The PDK used here is IHP SG13G2 with a modified .lib file: the timing, capacitance and power values were changed, while the .lef, .gds and wire RC files are unchanged. All results below are for the modified .lib, and differ from what the original PDK gives.

<file path="src/rtl/gvt_arbiter.sv">
// gvt_arbiter: periodic Global Virtual Time computation.
// Once every 2^LOG_GVT_PERIOD cycles the per-tile local virtual times are
// snapshotted, min-reduced one tile per cycle, and the result is published
// as the GVT broadcast to every tile's commit logic.
// A virtual time is {ts, tb}, compared unsigned; all-ones means infinity.
// Optional feature macro: GVT_MONOTONIC_CHECK_EN, which rejects a round
// result lower than the current GVT and raises the sticky gvt_err flag.
module gvt_arbiter #(
    parameter int N_TILES        = 1,
    parameter int TS_WIDTH       = 32,
    parameter int TB_WIDTH       = 32,
    parameter int LOG_GVT_PERIOD = 5
) (
    input  logic                         clk,
    input  logic                         rstn,
    input  logic                         enable,
    input  logic [N_TILES-1:0]           lvt_valid,
    input  logic [N_TILES*TS_WIDTH-1:0]  lvt_ts,
    input  logic [N_TILES*TB_WIDTH-1:0]  lvt_tb,
    output logic [TS_WIDTH-1:0]          gvt_ts,
    output logic [TB_WIDTH-1:0]          gvt_tb,
    output logic                         gvt_valid,
    output logic                         all_idle,
    output logic                         gvt_err
);

    localparam int VT_W  = TS_WIDTH + TB_WIDTH;
    localparam int IDX_W = (N_TILES > 1) ? $clog2(N_TILES) : 1;

    localparam logic [VT_W-1:0]  VT_INF   = '1;
    localparam logic [IDX_W-1:0] IDX_LAST = IDX_W'(N_TILES - 1);
    localparam logic [IDX_W-1:0] IDX_ONE  = IDX_W'(1);
    localparam logic [LOG_GVT_PERIOD-1:0] CNT_ONE = LOG_GVT_PERIOD'(1);

    localparam logic [1:0] ST_IDLE    = 2'd0;
    localparam logic [1:0] ST_SCAN    = 2'd1;
    localparam logic [1:0] ST_PUBLISH = 2'd2;

    // The scan plus publish must fit inside one period so a tick never
    // lands outside IDLE in a legal build.
    generate
        if (N_TILES < 1 || (N_TILES + 2) > (1 << LOG_GVT_PERIOD)) begin : g_bad_cfg
            $error("gvt_arbiter: N_TILES + 2 must not exceed 2^LOG_GVT_PERIOD");
        end
    endgenerate

    // Smaller of two virtual times (unsigned compare over {ts, tb}).
    function automatic logic [VT_W-1:0] vt_min(input logic [VT_W-1:0] a,
                                               input logic [VT_W-1:0] b);
        return (b < a) ? b : a;
    endfunction

    // ------------------------------------------------------------------
    // Signals
    // ------------------------------------------------------------------
    logic [LOG_GVT_PERIOD-1:0] per_cnt_q, per_cnt_d;
    logic [1:0]                state_q, state_d;
    logic [IDX_W-1:0]          idx_q, idx_d;
    logic                      tick;

    logic [VT_W-1:0]           lvt_vt [N_TILES];
    logic [VT_W-1:0]           snap_vt_q [N_TILES];
    logic [N_TILES-1:0]        snap_vld_q;
    logic [VT_W-1:0]           scan_vt;
    logic [VT_W-1:0]           acc_q;

    logic [VT_W-1:0]           gvt_vt_q;
    logic                      all_idle_q;
    logic                      acc_is_inf;
    logic                      publish;
    logic                      mono_fail;
    logic                      gvt_upd;

    // Join each tile's timestamp and tiebreaker into one comparable VT.
    for (genvar g = 0; g < N_TILES; g++) begin : g_unpack
        assign lvt_vt[g] = {lvt_ts[g*TS_WIDTH +: TS_WIDTH],
                            lvt_tb[g*TB_WIDTH +: TB_WIDTH]};
    end

    // Period counter: free-running while enabled, parked at 0 otherwise.
    always_comb begin
        per_cnt_d = enable ? (per_cnt_q + CNT_ONE) : '0;
    end

    assign tick = enable && (per_cnt_q == '1);

    // Round sequencing: IDLE waits for a tick, SCAN walks the tiles,
    // PUBLISH lasts one cycle. Ticks seen outside IDLE are dropped.
    always_comb begin
        state_d = state_q;
        idx_d   = idx_q;
        case (state_q)
            ST_IDLE: begin
                if (tick) begin
                    state_d = ST_SCAN;
                    idx_d   = '0;
                end
            end
            ST_SCAN: begin
                idx_d = idx_q + IDX_ONE;
                if (idx_q == IDX_LAST) begin
                    state_d = ST_PUBLISH;
                end
            end
            ST_PUBLISH: begin
                state_d = ST_IDLE;
            end
            default: begin
                state_d = ST_IDLE;
            end
        endcase
    end

    // Select the snapshot entry addressed by idx; invalid tiles read as infinity.
    always_comb begin
        scan_vt = VT_INF;
        for (int i = 0; i < N_TILES; i++) begin
            if (idx_q == IDX_W'(i)) begin
                scan_vt = snap_vld_q[i] ? snap_vt_q[i] : VT_INF;
            end
        end
    end

    // ---- stage: snapshot capture / serial min accumulation ----
    // Datapath registers carry no reset; they are always loaded on the tick
    // before being consumed, so live LVT changes cannot leak into a round.
    always_ff @(posedge clk) begin
        if (state_q == ST_IDLE && tick) begin
            for (int i = 0; i < N_TILES; i++) begin
                snap_vt_q[i] <= lvt_vt[i];
            end
            snap_vld_q <= lvt_valid;
            acc_q      <= VT_INF;
        end else if (state_q == ST_SCAN) begin
            acc_q <= vt_min(acc_q, scan_vt);
        end
    end

    assign publish    = (state_q == ST_PUBLISH);
    assign acc_is_inf = (acc_q == VT_INF);

`ifdef GVT_MONOTONIC_CHECK_EN
    logic gvt_err_q;

    // A finite round result below the current GVT means time went backwards.
    assign mono_fail = publish && !acc_is_inf && (acc_q < gvt_vt_q);

    // Sticky error flag; only reset clears it.
    always_ff @(posedge clk) begin
        if (!rstn) begin
            gvt_err_q <= 1'b0;
        end else if (mono_fail) begin
            gvt_err_q <= 1'b1;
        end
    end

    assign gvt_err = gvt_err_q;
`else
    assign mono_fail = 1'b0;
    assign gvt_err   = 1'b0;
`endif

    assign gvt_upd = publish && !acc_is_inf && !mono_fail;

    // ---- stage: control state and published result ----
    // Reset discards any round in flight and restores the reset outputs.
    always_ff @(posedge clk) begin
        if (!rstn) begin
            state_q    <= ST_IDLE;
            idx_q      <= '0;
            per_cnt_q  <= '0;
            gvt_vt_q   <= '0;
            all_idle_q <= 1'b0;
        end else begin
            state_q   <= state_d;
            idx_q     <= idx_d;
            per_cnt_q <= per_cnt_d;
            if (publish) begin
                all_idle_q <= acc_is_inf;
            end
            if (gvt_upd) begin
                gvt_vt_q <= acc_q;
            end
        end
    end

    // The pulse is qualified by rstn so a reset asserted during PUBLISH
    // never announces a discarded round.
    assign gvt_valid = rstn && gvt_upd;
    assign gvt_ts    = gvt_vt_q[VT_W-1:TB_WIDTH];
    assign gvt_tb    = gvt_vt_q[TB_WIDTH-1:0];
    assign all_idle  = all_idle_q;

endmodule
</file>
<file path="config.mk">
export PLATFORM = ihp-sg13g2
export DESIGN_NAME = gvt_arbiter
export DESIGN_NICKNAME = d
export VERILOG_FILES = /design/src/rtl/gvt_arbiter.sv
export SDC_FILE = /design/constraint.sdc
export NUM_CORES = 1
export LEC_CHECK = 0
export ABC_AREA = 1
export BUFFER_PORTS_ARGS = -buffer_cell sg13g2_buf_2
export CAP_MARGIN = 20
export CORE_MARGIN = 20
export CORE_UTILIZATION = 63
export CTS_BUF_LIST = sg13g2_buf_4 sg13g2_buf_8 sg13g2_buf_16
export DETAILED_ROUTE_END_ITERATION = 7
export GPL_ROUTABILITY_DRIVEN = 0
export LIB_FILES = /design/modified/sg13g2_stdcell_typ_1p20V_25C.lib
export PLACE_DENSITY = 0.9
export SETUP_SLACK_MARGIN = 0.2
export SLEW_MARGIN = 20
export SYNTH_ARGS = -nofsm -noshare
export SYNTH_HDL_FRONTEND = slang
export SYNTH_SLANG_ARGS = --single-unit
</file>
<file path="constraint.sdc">
create_clock -name clk -period 4 [get_ports clk]
set_input_delay 0.4 -clock clk [delete_from_list [all_inputs] [get_ports clk]]
set_output_delay 0.4 -clock clk [all_outputs]
set_load 0.02 [all_outputs]
</file>
<file path="ihp-sg13g2_excerpts/config.mk">
# From ihp-sg13g2/config.mk (excerpt)
# The design's config.mk overrides what is set with ?=.
export DONT_USE_CELLS += \
sg13g2_lgcp_1 \
sg13g2_sighold \
sg13g2_slgcp_1 \
sg13g2_dfrbp_2
export CORE_MARGIN ?= 17.5
export PLACE_DENSITY ?= 0.65
export MIN_ROUTING_LAYER    ?= Metal2
export MAX_ROUTING_LAYER    ?= Metal5
</file>
<file path="ihp-sg13g2_excerpts/tech.lef">
# From ihp-sg13g2/lef/sg13g2_tech.lef (excerpt)
LAYER Metal2
  TYPE ROUTING ;
  DIRECTION VERTICAL ;
  PITCH 0.48 ;
  WIDTH 0.20 ;
END Metal2
LAYER Metal3
  TYPE ROUTING ;
  DIRECTION HORIZONTAL ;
  PITCH 0.42 ;
  WIDTH 0.20 ;
END Metal3
LAYER Metal4
  TYPE ROUTING ;
  DIRECTION VERTICAL ;
  PITCH 0.48 ;
  WIDTH 0.20 ;
END Metal4
LAYER Metal5
  TYPE ROUTING ;
  DIRECTION HORIZONTAL ;
  PITCH 0.42 ;
  WIDTH 0.20 ;
END Metal5
# From ihp-sg13g2/lef/sg13g2_stdcell.lef (excerpt)
SITE CoreSite
  CLASS CORE ;
  SIZE 0.48 BY 3.78 ;
END CoreSite
</file>
<file path="ihp-sg13g2_excerpts/setRC.tcl">
# From ihp-sg13g2/setRC.tcl (excerpt)
# Resistance in kohm and capacitance in pF, per um of wire. Final timing uses extracted values instead.
set_layer_rc -layer Metal2 -resistance 2.53519E-03 -capacitance 1.69121E-04
set_layer_rc -layer Metal3 -resistance 1.54329E-03 -capacitance 1.82832E-04
set_layer_rc -layer Metal4 -resistance 6.31424E-04 -capacitance 1.66454E-04
set_layer_rc -layer Metal5 -resistance 6.84051E-04 -capacitance 8.57431E-05
set_wire_rc -signal -resistance 2.07259E-03 -capacitance 1.73072E-04
set_wire_rc -clock -resistance 2.48603E-03 -capacitance 1.44812E-04
</file>
<file path="ihp-sg13g2_excerpts/modified/cells.lib">
/* modified .lib (not the original values) */
/* An excerpt, not the whole library; the values are the modified ones that the flow read. Cells:
   for some kinds of gate, the type with the most instances after synthesis of run 1. Some cells of
   the worst setup path after layout of run 1 are included. Delay tables are given for some arcs of
   that path, cut to the rows and columns near its slews and loads. Further tables are examples,
   with their first few index points only. Everything else is left out. */
/* /design/modified/sg13g2_stdcell_typ_1p20V_25C.lib (modified) */
library (sg13g2_stdcell_typ_1p20V_25C) {
  delay_model : table_lookup;
  capacitive_load_unit (1,pf);
  leakage_power_unit : "1pW";
  time_unit : "1ns";
  voltage_unit : "1V";
  nom_voltage : 1.2;
  power_lut_template (POWER_7x7ds1) {
    variable_1 : input_transition_time;
    variable_2 : total_output_net_capacitance;
  }
  lu_table_template (TIMING_DELAY_7x7ds1) {
    variable_1 : input_net_transition;
    variable_2 : total_output_net_capacitance;
  }
  power_lut_template (passive_POWER_7x1ds1) {
    variable_1 : input_transition_time;
  }
  cell (sg13g2_a22oi_1) {
    area : 10.8486;
    cell_leakage_power : 181.913;
    pin (Y) {
      direction : "output";
      function : "!((A1*A2)+(B1*B2))";
      max_capacitance : 0.3;
      timing () {
        related_pin : "A1";
        timing_sense : negative_unate;
        timing_type : combinational;
        cell_rise (TIMING_DELAY_7x7ds1) {
          index_1 ("0.0186, 0.0966, 0.174");
          index_2 ("0.001, 0.0234");
          values ( \
            "0.0529938, 0.181839", \
            "0.0803874, 0.214479", \
            "0.0966775, 0.241647" \
          );
        }
      }
    }
    pin (A1) {
      direction : "input";
      capacitance : 0.00409677;
    }
    pin (A2) {
      direction : "input";
      capacitance : 0.00408631;
    }
    pin (B1) {
      direction : "input";
      capacitance : 0.00400999;
    }
    pin (B2) {
      direction : "input";
      capacitance : 0.00398031;
    }
  }
  cell (sg13g2_and2_1) {
    area : 9.072;
    cell_leakage_power : 177.517;
    pin (X) {
      direction : "output";
      function : "(A*B)";
      max_capacitance : 0.3;
      timing () {
        related_pin : "A";
        timing_sense : positive_unate;
        timing_type : combinational;
        cell_rise (TIMING_DELAY_7x7ds1) {
          index_1 ("0.0186, 0.0966");
          index_2 ("0.001, 0.0234");
          values ( \
            "0.0716013, 0.145889", \
            "0.106366, 0.181705" \
          );
        }
      }
    }
    pin (A) {
      direction : "input";
      capacitance : 0.00391554;
    }
    pin (B) {
      direction : "input";
      capacitance : 0.00390562;
    }
  }
  cell (sg13g2_buf_1) {
    area : 7.2576;
    cell_leakage_power : 126.865;
    pin (X) {
      direction : "output";
      function : "A";
      max_capacitance : 0.3;
      timing () {
        related_pin : "A";
        timing_sense : positive_unate;
        timing_type : combinational;
        cell_fall (TIMING_DELAY_7x7ds1) {
          index_1 ("0.0186, 0.0966");
          index_2 ("0.001, 0.0234, 0.039, 0.0648");
          values ( \
            "0.0347809, 0.0712081, 0.0942308, 0.132111", \
            "0.0564177, 0.0938098, 0.116876, 0.154787" \
          );
        }
      }
    }
    pin (A) {
      direction : "input";
      capacitance : 0.0026029;
    }
  }
  cell (sg13g2_dfrbpq_1) {
    area : 48.9888;
    cell_leakage_power : 648.355;
    pin (Q) {
      direction : "output";
      function : "IQ";
      max_capacitance : 0.3;
      timing () {
        related_pin : "CLK";
        timing_sense : non_unate;
        timing_type : rising_edge;
        cell_fall (TIMING_DELAY_7x7ds1) {
          index_1 ("0.0186, 0.0966, 0.174");
          index_2 ("0.001, 0.0234, 0.039, 0.0648");
          values ( \
            "0.145028, 0.196571, 0.229107, 0.282807", \
            "0.18038, 0.232042, 0.264707, 0.318379", \
            "0.204146, 0.255781, 0.28841, 0.342065" \
          );
        }
      }
    }
    pin (CLK) {
      direction : "input";
      capacitance : 0.00301895;
      internal_power () {
        rise_power (passive_POWER_7x1ds1) {
          index_1 ("0.0186, 0.0966");
          values ( \
            "0.0218727, 0.0211078" \
          );
        }
      }
    }
    pin (D) {
      direction : "input";
      capacitance : 0.00154739;
    }
    pin (RESET_B) {
      direction : "input";
      capacitance : 0.00554446;
    }
    ff (IQ,IQN) {
      clear : "RESET_B'";
      clocked_on : "CLK";
      next_state : "D";
    }
  }
  cell (sg13g2_inv_1) {
    area : 5.4432;
    cell_leakage_power : 111.516;
    pin (Y) {
      direction : "output";
      function : "!(A)";
      max_capacitance : 0.3;
      timing () {
        related_pin : "A";
        timing_sense : negative_unate;
        timing_type : combinational;
        cell_rise (TIMING_DELAY_7x7ds1) {
          index_1 ("0.0186, 0.0966");
          index_2 ("0.001, 0.0234");
          values ( \
            "0.0154235, 0.0636727", \
            "0.0298751, 0.0955342" \
          );
        }
      }
      internal_power () {
        related_pin : "A";
        rise_power (POWER_7x7ds1) {
          index_1 ("0.0186, 0.0966, 0.174");
          index_2 ("0.001, 0.0234, 0.039");
          values ( \
            "0.00170057, 0.00218683, 0.00218015", \
            "0.00170007, 0.00191615, 0.00200201", \
            "0.00190557, 0.00185377, 0.00190564" \
          );
        }
      }
    }
    pin (A) {
      direction : "input";
      capacitance : 0.00407178;
    }
  }
  cell (sg13g2_mux2_1) {
    area : 18.144;
    cell_leakage_power : 408.923;
    pin (X) {
      direction : "output";
      function : "(!S*A0)+(S*A1)";
      max_capacitance : 0.3;
      timing () {
        related_pin : "A0";
        timing_sense : positive_unate;
        timing_type : combinational;
        cell_rise (TIMING_DELAY_7x7ds1) {
          index_1 ("0.0186, 0.0966");
          index_2 ("0.001, 0.0234, 0.039");
          values ( \
            "0.0964255, 0.182619, 0.236797", \
            "0.13977, 0.226369, 0.280665" \
          );
        }
      }
    }
    pin (A0) {
      direction : "input";
      capacitance : 0.00372594;
    }
    pin (A1) {
      direction : "input";
      capacitance : 0.00386538;
    }
    pin (S) {
      direction : "input";
      capacitance : 0.00676742;
    }
  }
  cell (sg13g2_nand2_1) {
    area : 7.2576;
    cell_leakage_power : 115.369;
    pin (Y) {
      direction : "output";
      function : "!(A*B)";
      max_capacitance : 0.3;
      internal_power () {
        related_pin : "B";
        rise_power (POWER_7x7ds1) {
          index_1 ("0.0186, 0.0966, 0.174");
          index_2 ("0.001, 0.0234");
          values ( \
            "0.00260868, 0.00280599", \
            "0.00240467, 0.00262394", \
            "0.00256025, 0.00254147" \
          );
        }
      }
    }
    pin (A) {
      direction : "input";
      capacitance : 0.00409802;
    }
    pin (B) {
      direction : "input";
      capacitance : 0.00422893;
    }
  }
  cell (sg13g2_nand2_2) {
    area : 10.8864;
    pin (Y) {
      direction : "output";
      function : "!(A*B)";
      max_capacitance : 0.6;
      timing () {
        related_pin : "B";
        timing_sense : negative_unate;
        timing_type : combinational;
        cell_fall (TIMING_DELAY_7x7ds1) {
          index_1 ("0.0186, 0.0966");
          index_2 ("0.001, 0.0468");
          values ( \
            "0.0268318, 0.106548", \
            "0.0458844, 0.136122" \
          );
        }
      }
    }
    pin (A) {
      direction : "input";
      capacitance : 0.0079401;
    }
    pin (B) {
      direction : "input";
      capacitance : 0.00811264;
    }
  }
  cell (sg13g2_nor2_1) {
    area : 7.2576;
    cell_leakage_power : 161.701;
    pin (Y) {
      direction : "output";
      function : "!(A+B)";
      max_capacitance : 0.3;
    }
    pin (A) {
      direction : "input";
      capacitance : 0.00340556;
    }
    pin (B) {
      direction : "input";
      capacitance : 0.00326935;
    }
  }
  cell (sg13g2_nor2b_2) {
    area : 12.7008;
    pin (Y) {
      direction : "output";
      function : "!(A+!B_N)";
      max_capacitance : 0.6;
      timing () {
        related_pin : "A";
        timing_sense : negative_unate;
        timing_type : combinational;
        cell_rise (TIMING_DELAY_7x7ds1) {
          index_1 ("0.0186, 0.0966");
          index_2 ("0.001, 0.0468");
          values ( \
            "0.0218125, 0.118512", \
            "0.0364268, 0.143593" \
          );
        }
      }
    }
    pin (A) {
      direction : "input";
      capacitance : 0.00635225;
    }
    pin (B_N) {
      direction : "input";
      capacitance : 0.00300213;
    }
  }
  cell (sg13g2_o21ai_1) {
    area : 9.072;
    cell_leakage_power : 162.099;
    pin (Y) {
      direction : "output";
      function : "!((A1+A2)*B1)";
      max_capacitance : 0.3;
      timing () {
        related_pin : "A1";
        timing_sense : negative_unate;
        timing_type : combinational;
        cell_rise (TIMING_DELAY_7x7ds1) {
          index_1 ("0.0186, 0.0966");
          index_2 ("0.001, 0.0234");
          values ( \
            "0.0588205, 0.196792", \
            "0.0839065, 0.225308" \
          );
        }
      }
    }
    pin (A1) {
      direction : "input";
      capacitance : 0.00343898;
    }
    pin (A2) {
      direction : "input";
      capacitance : 0.00340741;
    }
    pin (B1) {
      direction : "input";
      capacitance : 0.00327382;
    }
  }
  cell (sg13g2_tiehi) {
    area : 7.2576;
    cell_leakage_power : 111.487;
    pin (L_HI) {
      direction : "output";
      function : "1";
    }
  }
  cell (sg13g2_xnor2_1) {
    area : 14.5152;
    cell_leakage_power : 442.121;
    pin (Y) {
      direction : "output";
      function : "!(A^B)";
      max_capacitance : 0.3;
      timing () {
        related_pin : "A";
        timing_sense : non_unate;
        timing_type : combinational;
        cell_rise (TIMING_DELAY_7x7ds1) {
          index_1 ("0.0186, 0.0966");
          index_2 ("0.001, 0.0234, 0.039");
          values ( \
            "0.0489565, 0.167773, 0.248712", \
            "0.073744, 0.196725, 0.277991" \
          );
        }
      }
    }
    pin (A) {
      direction : "input";
      capacitance : 0.0084889;
    }
    pin (B) {
      direction : "input";
      capacitance : 0.00768335;
    }
  }
}
</file>
# results with the modified .lib
### Word-level counts from Yosys, hierarchy flattened

Memory sizes are Yosys's and may differ from the RTL's.
Index checks and enable logic that the tools add are counted.

* bits in registers: 138
* bits in writable memories: 64
* bits of input ports: 68
* word-level logic and storage cells: 37
* memories kept: 1

* add/subtract/negate cells: 2
* $lt $le $gt $ge: 1
* eq/ne operators: 6
* multiplexer cells: 9
* reduce and logical (&&, ||, !) cells: 11

Memory list
* snap_vt_q: words 1, bits a word 64, read ports 1, clocked after memory_dff 0, wr ports 1, line 62 `logic [VT_W-1:0] snap_vt_q [N_TILES];`

Operators with widths (number)
* 64-bit 2-to-1 mux: 2
* 64-bit == test (second input constant): 1
* 64-bit less-than comparator: 1
* 2-bit AND reduction: 4
* 5-bit by 1-bit adder with 5-bit output (second input constant): 1
* 5-bit == test (second input constant): 1
* 1-bit logical AND: 4
* 2-bit 2-to-1 mux: 2
* 2-bit != test (second input constant): 2
* 2-bit case mux with 2 select lines: 1
* 1-bit 2-to-1 mux: 3
* 2-bit by 1-bit == test with 1-bit output (second input constant): 1
* 2-bit == test (second input constant): 1
* 2-bit logical NOT: 1
* 1-bit case mux with 2 select lines: 1
* 2-bit nonzero test: 1
* 1-bit adder (second input constant): 1
* 1-bit logical NOT: 1

### Logic depth before layout (Yosys ltp)

Gate-level depths: netlist of run 1.

* depth in word-level cells: 5
* mapped depth: 26
* mapped depth without buffers: 23

### Worst setup path before layout of run 1

No wires, ideal clock.

* path type: reg-to-reg
* start: register idx_q
* end: register acc_q[13]
* library setup time: 107 ps
* arrival time: 1310 ps
* required time: 3893 ps
* slack: 2583 ps
* stages on the path, launching flop included: 21
* buffers on the path: 6
* clock period less this slack: 1417 ps
* path through: dfrbpq_1 inv_4 nand2_2 buf_8 buf_16 buf_8 buf_8 nor2_2 nor2_1 nor4_2 nand3_1 nor4_2 nor2b_2 nor2b_2 nor2b_2 nor2_2 buf_16 buf_16 nor2_2 inv_1 nand2_2

* longest elaborated chain between the ends: 3

RTL lines
* start: declaration: line 58 `logic [IDX_W-1:0] idx_q, idx_d;`
* start signal: assignment: line 176 `idx_q <= idx_d;`
* 64-bit 2-to-1 mux *: line 118 `if (idx_q == IDX_W'(i)) begin`
* 64-bit less-than comparator: line 50 `return (b < a) ? b : a;`
* 2-bit AND reduction (no line)
* end signal: assignment: line 135 `acc_q <= vt_min(acc_q, scan_vt);`
* end: declaration: line 65 `logic [VT_W-1:0] acc_q;`

Every way passes the cells marked *; elsewhere a longest branch is shown, timed or not.
A chain may end at the register's enable or synchronous reset.

### Worst setup path after layout of run 1

* start: register idx_q
* end: register acc_q[51]

The elaborated chain is that of the path after synthesis.

### Cells and area after synthesis of run 1, for the excerpt's cell types

Cells by type
* inv_1: number 212, area 1154.0 um2
* dfrbpq_1: number 202, area 9895.7 um2
* nand2_1: number 147, area 1066.9 um2
* nor2_1: number 122, area 885.4 um2
* o21ai_1: number 86, area 780.2 um2
* nor2b_2: number 63, area 800.2 um2
* mux2_1: number 50, area 907.2 um2
* nand2_2: number 50, area 544.3 um2
* buf_1: number 31, area 225.0 um2
* a22oi_1: number 22, area 238.7 um2
* and2_1: number 2, area 18.1 um2
* xnor2_1: number 1, area 14.5 um2
* tiehi: number 1, area 7.3 um2
* types not in the excerpt (18): number 287, area 3530.8 um2
* all cells: number 1276, area 20068.2 um2

### Slew, load and delay along the final worst setup path of run 1

Loads are pin plus wire capacitance. Wire resistance can move a delay away from a plain table lookup.

* path type: reg-to-reg
* launch clock arrival: 0.1919 ns

Arc by arc
* dfrbpq_1: pins CLK -> Q, edges rise -> fall, input wire delay 0.0000 ns, input transition 0.0168 ns, fanout 5, load 0.0389 pF, cell delay 0.2278 ns
* inv_4: pins A -> Y, edges fall -> rise, input wire delay 0.0004 ns, input transition 0.1166 ns, fanout 2, load 0.0130 pF, cell delay 0.0346 ns
* nand2_2: pins A -> Y, edges rise -> fall, input wire delay 0.0001 ns, input transition 0.0274 ns, fanout 7, load 0.0339 pF, cell delay 0.0831 ns
* buf_1: pins A -> X, edges fall -> fall, input wire delay 0.0002 ns, input transition 0.0907 ns, fanout 5, load 0.0321 pF, cell delay 0.1044 ns
* buf_1: pins A -> X, edges fall -> fall, input wire delay 0.0006 ns, input transition 0.0697 ns, fanout 6, load 0.0402 pF, cell delay 0.1103 ns
* nor2_1: pins B -> Y, edges fall -> rise, input wire delay 0.0002 ns, input transition 0.0856 ns, fanout 2, load 0.0100 pF, cell delay 0.0800 ns
* nor2_1: pins B -> Y, edges rise -> fall, input wire delay 0.0001 ns, input transition 0.0752 ns, fanout 1, load 0.0044 pF, cell delay 0.0341 ns
* nor2_1: pins A -> Y, edges fall -> rise, input wire delay 0.0000 ns, input transition 0.0257 ns, fanout 1, load 0.0046 pF, cell delay 0.0464 ns
* nor2b_1: pins B_N -> Y, edges rise -> rise, input wire delay 0.0000 ns, input transition 0.0397 ns, fanout 1, load 0.0041 pF, cell delay 0.0704 ns
* nor2b_1: pins A -> Y, edges rise -> fall, input wire delay 0.0000 ns, input transition 0.0364 ns, fanout 1, load 0.0100 pF, cell delay 0.0354 ns
* nor2b_1: pins A -> Y, edges fall -> rise, input wire delay 0.0002 ns, input transition 0.0310 ns, fanout 1, load 0.0043 pF, cell delay 0.0419 ns
* nor2b_1: pins A -> Y, edges rise -> fall, input wire delay 0.0000 ns, input transition 0.0390 ns, fanout 1, load 0.0046 pF, cell delay 0.0262 ns
* (+5 left out)
* nor2b_1: pins A -> Y, edges rise -> fall, input wire delay 0.0003 ns, input transition 0.0760 ns, fanout 1, load 0.0037 pF, cell delay 0.0326 ns
* nor2b_1: pins A -> Y, edges fall -> rise, input wire delay 0.0000 ns, input transition 0.0210 ns, fanout 1, load 0.0116 pF, cell delay 0.0704 ns
* nor2b_2: pins A -> Y, edges rise -> fall, input wire delay 0.0002 ns, input transition 0.0785 ns, fanout 1, load 0.0089 pF, cell delay 0.0341 ns
* nor2b_2: pins A -> Y, edges fall -> rise, input wire delay 0.0001 ns, input transition 0.0224 ns, fanout 1, load 0.0148 pF, cell delay 0.0518 ns
* nor2b_2: pins A -> Y, edges rise -> fall, input wire delay 0.0003 ns, input transition 0.0549 ns, fanout 2, load 0.0124 pF, cell delay 0.0326 ns
* nor2_2: pins B -> Y, edges fall -> rise, input wire delay 0.0002 ns, input transition 0.0254 ns, fanout 4, load 0.0185 pF, cell delay 0.0617 ns
* buf_1: pins A -> X, edges rise -> rise, input wire delay 0.0002 ns, input transition 0.0649 ns, fanout 7, load 0.0486 pF, cell delay 0.1353 ns
* buf_1: pins A -> X, edges rise -> rise, input wire delay 0.0003 ns, input transition 0.1337 ns, fanout 7, load 0.0567 pF, cell delay 0.1662 ns
* buf_1: pins A -> X, edges rise -> rise, input wire delay 0.0011 ns, input transition 0.1554 ns, fanout 8, load 0.0686 pF, cell delay 0.1916 ns
* nor2_2: pins B -> Y, edges rise -> fall, input wire delay 0.0018 ns, input transition 0.1871 ns, fanout 1, load 0.0056 pF, cell delay 0.0448 ns
* inv_1: pins A -> Y, edges fall -> rise, input wire delay 0.0000 ns, input transition 0.0312 ns, fanout 1, load 0.0096 pF, cell delay 0.0374 ns
* nand2_2: pins B -> Y, edges rise -> fall, input wire delay 0.0001 ns, input transition 0.0356 ns, fanout 1, load 0.0038 pF, cell delay 0.0359 ns

* arrival time: 2.2124 ns
* required time: 4.0855 ns
* slack: 1.8731 ns

# results with the modified .lib
==> results of run 1 <==
## registers in the layout, summed over array words and instances, names as in the netlist
| register | flops |
|---|---|
| per_cnt_q | 5 |
| acc_q | 64 |
| idx_q | 1 |
| gvt_vt_q | 64 |
| all_idle | 1 |
| state_q | 2 |
| snap_vld_q | 1 |
| snap_vt_q | 64 |
## power groups by stage
stage	combinational, mW	clock, mW	sequential (mW)
final	0.251	2.40	5.43
after global routing	0.275	2.48	5.43
after CTS	0.245	2.41	5.43
after detailed placement	0.243	0	5.46
after global placement	0.236	0	5.45
after floorplan	0.176	0	5.45
## final cells by class
class	count	area, um^2	share of cell area
inverters	215	1179	0.04994
tie cells	203	1473	0.06239
flip-flops and latches	202	9896	0.4191
clock buffers	34	1433	0.06070
repair buffers	212	1780	0.07537
multi-input cells	798	7853	0.3325
## cell usage in the layout, fill, tap and decap left out, types with 63 or more instances in the layout
cell      count
nor3_1       85
buf_1        79
nand2_1     147
dfrbpq_1    202
inv_1       212
nor2_1      122
nor2_2       69
buf_2       133
tiehi       202
nor2b_2      63
o21ai_1      86
## routing by layer
| layer | vias up | wire, um | share of wire |
|---|---|---|---|
| Metal1 | 4732 | - | - |
| Metal5 | - | 39 | 0.0010 |
| Metal3 | 304 | 15730 | 0.40 |
| Metal4 | 10 | 2029 | 0.052 |
| Metal2 | 4039 | 21210 | 0.54 |
## stage by stage
| stage | area (um^2) | power [mW] | worst slack, ps |
|---|---|---|---|
| 2_1_floorplan | 21530 | 5.628 | 2583 |
| 3_3_place_gp | 22180 | 5.690 | 1943 |
| 3_5_place_dp | 22180 | 5.698 | 1895 |
| 4_1_cts | 23610 | 8.085 | 1868 |
| 5_1_grt | 23610 | 8.187 | 1700 |
| 6_report | 23610 | 8.085 | 1873 |
## logic make-up after synthesis
group           Yosys count  share of synthesized area
mux                      50                    0.04521
compound gates          125                    0.05864
buf+inv                 274                     0.1149
xor+xnor                  1                  0.0007233
other cells               2                  0.0007233
simple gates            622                     0.2867
flops                   202                     0.4931
## worst max-delay path, delay by kind of cell, from the launching register on
kind	cells	cell delay, ps
and+or+nand+nor	21	990
buffers and inverters	7	780
DFF	1	230
## path summary, 6_finish.rpt
kind	from	endpoint	slack [ps]
max	idx_q$_SDFFE_PN0P_	acc_q[51]$_SDFFE_PP1P_	1870
min	per_cnt_q[0]$_SDFF_PN0_	per_cnt_q[0]$_SDFF_PN0_	250
max reg2reg	idx_q$_SDFFE_PN0P_	acc_q[51]$_SDFFE_PP1P_	1870
min reg2reg	per_cnt_q[0]$_SDFF_PN0_	per_cnt_q[0]$_SDFF_PN0_	250
==> results.json, run 1 <==
{
  "slew_headroom": 0.9064,
  "cts_buffers": 31,
  "min_delay_path_depth": 1,
  "cts_setup_buffers": 0,
  "htreeDepth": 2,
  "ioPinCount": 135,
  "crit_type": "reg -> reg",
  "core_mm2": 0.03096,
  "die-area_mm2": 0.04773,
  "cts_resized": 0,
  "port_buffers": 133,
  "synth_cell_types": 31,
  "hold_buffers": 0,
  "cap_violations": 0,
  "endpoint_kind": "flop",
  "top_usage_layer": "Metal2",
  "dr.pass1.iters": 5,
  "synth_top_area_cell": "dfrbpq_1",
  "hold_class": "reg -> reg",
  "antenna_found_initial": 0,
  "grt_start_max_net_pins": 9,
  "metal4_usage": 0.008213,
  "swShare": 0.1000,
  "fin_cells": 1664,
  "post-route-util": 0.7626,
  "fin_tns_setup_ps": 0,
  "layout-drive-gt1-share": 0.2163,
  "synth_area_leaders": "dfrbpq_1 49%, inv_1 5.8%, nand2_1 5.3%",
  "yosys.area.top_type_share": 0.4931,
  "power.leakage_nw": 1049,
  "required_ps": 4090,
  "start_kind": "flop",
  "path_max_fanout": 8,
  "slowest_stage": "dfrbpq_1",
  "wl_um": 39010,
  "ys_seq_area_frac": 0.4931,
  "grt.metal2_usage": 0.2802,
  "clock_path_buffers": 3,
  "finalHoldViolCount": 0,
  "internal_power_mw": 7.276,
  "clk_pin_slew_worst_paths_ps": 20,
  "avgSynthCellArea_um2": 15.73,
  "synth_area_mm2": 0.02007,
  "drc": 0,
  "hold-worst-slack_ps": 250.9,
  "status": "finished clean",
  "die_y_um": 218.5,
  "yosysWarningCount": 1,
  "placementRows": 46,
  "placed_cells": 1630,
  "cpMostUsedCell": "nor2b_1",
  "syn_to_final_growth_pct": 17.67,
  "grt_pass1_vias": 9134,
  "clock-sinks": 202,
  "max_freq_ghz": 0.4702,
  "p_seq_frac": 0.671,
  "drv_fanout": 0,
  "n_antenna_cell": 0,
  "r2r_cells": 28,
  "worstPathArrival_ps": 2210,
  "yosysMostFrequentCell": "inv_1",
  "drt_iter0_drc": 547,
  "grt.total_usage": 0.1072,
  "rsz0062_at_grt": "no",
  "fin_worst_skew_ps": 7.515,
  "worstMarginPinSlew_ps": 234.7,
  "final_nets": 1731,
  "ys_ff_latch": 202,
  "ctsRootBufferMaster": "buf_8",
  "slew_viol_final": 0,
  "initial_core_util": 0.6481,
  "cts_tree": "done",
  "pwr_density_cell_mw_per_mm2": 342.4,
  "taps": 0,
  "ys.flop_type": "dfrbpq_1",
  "vias": 9085,
  "synth_common_cells": "212 x inv_1, 202 x dfrbpq_1, 147 x nand2_1, 122 x nor2_1, 86 x o21ai_1",
  "setup_viol": 0,
  "grt_first_pass_wirelength_um": 61260,
  "routedWlPerCell_um": 23.44,
  "cp_slowest_stage_delay_ps": 230,
  "fin_crit_ps": 2127,
  "clk_latency_ps": 190,
  "combPwrFrac": 0.031,
  "period_share": 0.5317,
  "ir_drop_mv": 7.096,
  "ant_nets": 0,
  "syn_inst": 1276,
  "clkPwrFrac": 0.297,
  "viasPerCell": 5.460,
  "net-switching-power_mw": 0.8085,
  "fillers": 1301,
  "fp.dieW_um": 218.5,
  "grt_overflow": 0,
  "grt.metal3_usage": 0.1557,
  "place_hpwl_um": 31010
}
Power figures use the tool's default switching activity.
==> run 2, diff against run 1 <==
--- a/config.mk
+++ b/config.mk
@@ -9,12 +9,12 @@
 export BUFFER_PORTS_ARGS = -buffer_cell sg13g2_buf_2
 export CAP_MARGIN = 20
 export CORE_MARGIN = 20
-export CORE_UTILIZATION = 63
+export CORE_UTILIZATION = 59
 export CTS_BUF_LIST = sg13g2_buf_4 sg13g2_buf_8 sg13g2_buf_16
 export DETAILED_ROUTE_END_ITERATION = 7
 export GPL_ROUTABILITY_DRIVEN = 0
 export LIB_FILES = /design/modified/sg13g2_stdcell_typ_1p20V_25C.lib
-export PLACE_DENSITY = 0.9
+export PLACE_DENSITY = 0.85
 export SETUP_SLACK_MARGIN = 0.2
 export SLEW_MARGIN = 20
 export SYNTH_ARGS = -nofsm -noshare
==> constraint.sdc (replaced) <==
create_clock -name clk -period 2 [get_ports clk]
set_input_delay 0.2 -clock clk [delete_from_list [all_inputs] [get_ports clk]]
set_output_delay 0.2 -clock clk [all_outputs]
set_load 0.02 [all_outputs]
# results with the modified .lib
==> run 2 against run 1 <==
Final area grew 1.5%; sequential power grew 100%; largest power group unchanged; combinational power grew 100%; final cell count grew 1.1%; maximum frequency grew 25%; largest cell class unchanged; critical path depth shrank 4; global-route usage shrank 0.72 points; die area grew 5.5%.
==> results.json, run 2 (same netlist as run 1, synthesis figures left out) <==
{
  "ctsRootBufferMaster": "buf_8",
  "antenna_found_initial": 0,
  "worstPathArrival_ps": 1790,
  "htreeDepth": 2,
  "wl_um": 38450,
  "clk_pin_slew_worst_paths_ps": 20,
  "fin_worst_skew_ps": 6.153,
  "ir_drop_mv": 10.32,
  "clock_path_buffers": 3,
  "dr.pass1.iters": 4,
  "grt.total_usage": 0.1000,
  "port_buffers": 133,
  "period_share": 0.8496,
  "design_area_mm2": 0.02397,
  "multi_input_area_mm2": 0.007898,
  "fp.dieW_um": 224.4,
  "drt_iter0_drc": 451,
  "drc": 0,
  "fin_cells": 1682,
  "viasPerCell": 5.341,
  "grt_overflow": 0,
  "path_max_fanout": 8,
  "post-route-util": 0.7186,
  "place_hpwl_um": 30120,
  "ff_latch_area_mm2": 0.009899,
  "ioPinCount": 135,
  "grt_pass1_vias": 9129,
  "syn_to_final_growth_pct": 19.44,
  "grt.metal2_usage": 0.2652,
  "placed_cells": 1637,
  "start_kind": "flop",
  "slew_headroom": 0.9197,
  "clk_latency_ps": 200,
  "final_common_cell": "inv_1",
  "cts_buffers": 31,
  "worstMarginPinSlew_ps": 201.3,
  "die_y_um": 224.4,
  "hold_buffers": 0,
  "clock-sinks": 202,
  "fillers": 1510,
  "placed_area_mm2": 0.02235,
  "rsz0062_at_grt": "yes",
  "taps": 0,
  "most-common-layout-cells": "212 x inv_1, 202 x tiehi, 200 x dfrbpq_1",
  "placementRows": 48,
  "grt_first_pass_wirelength_um": 60210,
  "top_usage_layer": "Metal2",
  "metal4_usage": 0.002346,
  "routedWlPerCell_um": 22.86,
  "ant_nets": 0,
  "endpoint_kind": "flop",
  "vias": 8983,
  "crit_type": "reg -> reg",
  "required_ps": 2090,
  "initial_core_util": 0.6017,
  "hold_class": "in -> reg",
  "slew_viol_final": 0,
  "fin_crit_ps": 1699,
  "cap_violations": 0,
  "pwr_density_cell_mw_per_mm2": 673.6,
  "final_nets": 1749,
  "core_mm2": 0.03336,
  "status": "finished clean",
  "drv_fanout": 0,
  "fin_tns_setup_ps": 0,
  "layout-drive-gt1-share": 0.2420,
  "n_antenna_cell": 0,
  "grt_start_max_net_pins": 9,
  "power.leakage_nw": 1278,
  "reg_top3": "acc_q: 64 flops, gvt_vt_q: 64 flops, snap_vt_q: 64 flops",
  "die-area_mm2": 0.05037,
  "max_freq_ghz": 0.5885,
  "cts_tree": "done",
  "grt.metal3_usage": 0.1461,
  "finalHoldViolCount": 0,
  "setup_viol": 0
}
==> run 2: worst max-delay path, cell delays in order, from the launching register on <==
cell and delay [ps]:
dfrbpq_2 200, inv_4 30, nand2_2 70, buf_4 80, nor2_2 60, nor2_1 30
inv_1 30, nand3_1 100, nor2_1 60, nand3_1 100, nor3_2 110, nand2_2 60
nor2b_1 50, nor2b_1 70, nor2b_1 40, nor2b_2 40, nor2b_2 20, nor2b_2 70
nor2_2 50, buf_8 50, buf_8 50, buf_2 80, nor2_2 40, inv_1 40
nand2_2 20
==> run 2: cell type report <==
class,instances,area share
tie,203,0.06146
sequential,202,0.4130
multi-input combinational,798,0.3295
timing repair buffer,230,0.08705
clock buffer,34,0.05980
inverter,215,0.04920
==> run 2: metal layers <==
metal   vias to the layer above  wire length (um)
Metal1                     4778                 -
Metal3                      272             15450
Metal5                        -                50
Metal4                        8              1616
Metal2                     3925             21340
==> run 2: metrics by stage <==
stage | hold slack, ps | power [mW] | setup slack (ps)
floorplan | 227.2 | 11.25 | 582.8
global placement | 242.9 | 11.38 | 207.0
detailed placement | 238.4 | 11.40 | 112.7
CTS | 122.3 | 16.16 | 205.0
global route | 126.1 | 16.38 | 175.3
finish | 137.6 | 16.15 | 300.8
==> run 2: repair_timing <==
| action | CTS | global route |
|---|---|---|
| setup buffers | 4 | 7 |
| pin swaps | 1 | 8 |
| setup endpoints to repair | 60 | 64 |
| gates resized for setup | 2 | 27 |
==> run 2: report_power, final <==
part | switching [mW] | internal [mW]
logic | 0.297 | 0.209
clock network | 1.25 | 3.52
registers | 0.0391 | 10.8
total | 1.59 | 14.6
==> run 2: worst paths after layout <==
check | from | endpoint | slack, ps | cells past startpoint
setup / recovery | idx_q$_SDFFE_PN0P_ | acc_q[51]$_SDFFE_PP1P_ | 300 | 24
hold / removal | lvt_tb[28] | snap_vt_q[0][28]$_DFFE_PP_ | 140 | 3
setup reg to reg | idx_q$_SDFFE_PN0P_ | acc_q[51]$_SDFFE_PP1P_ | 300 | 24
hold reg to reg | per_cnt_q[0]$_SDFF_PN0_ | per_cnt_q[0]$_SDFF_PN0_ | 240 | 1
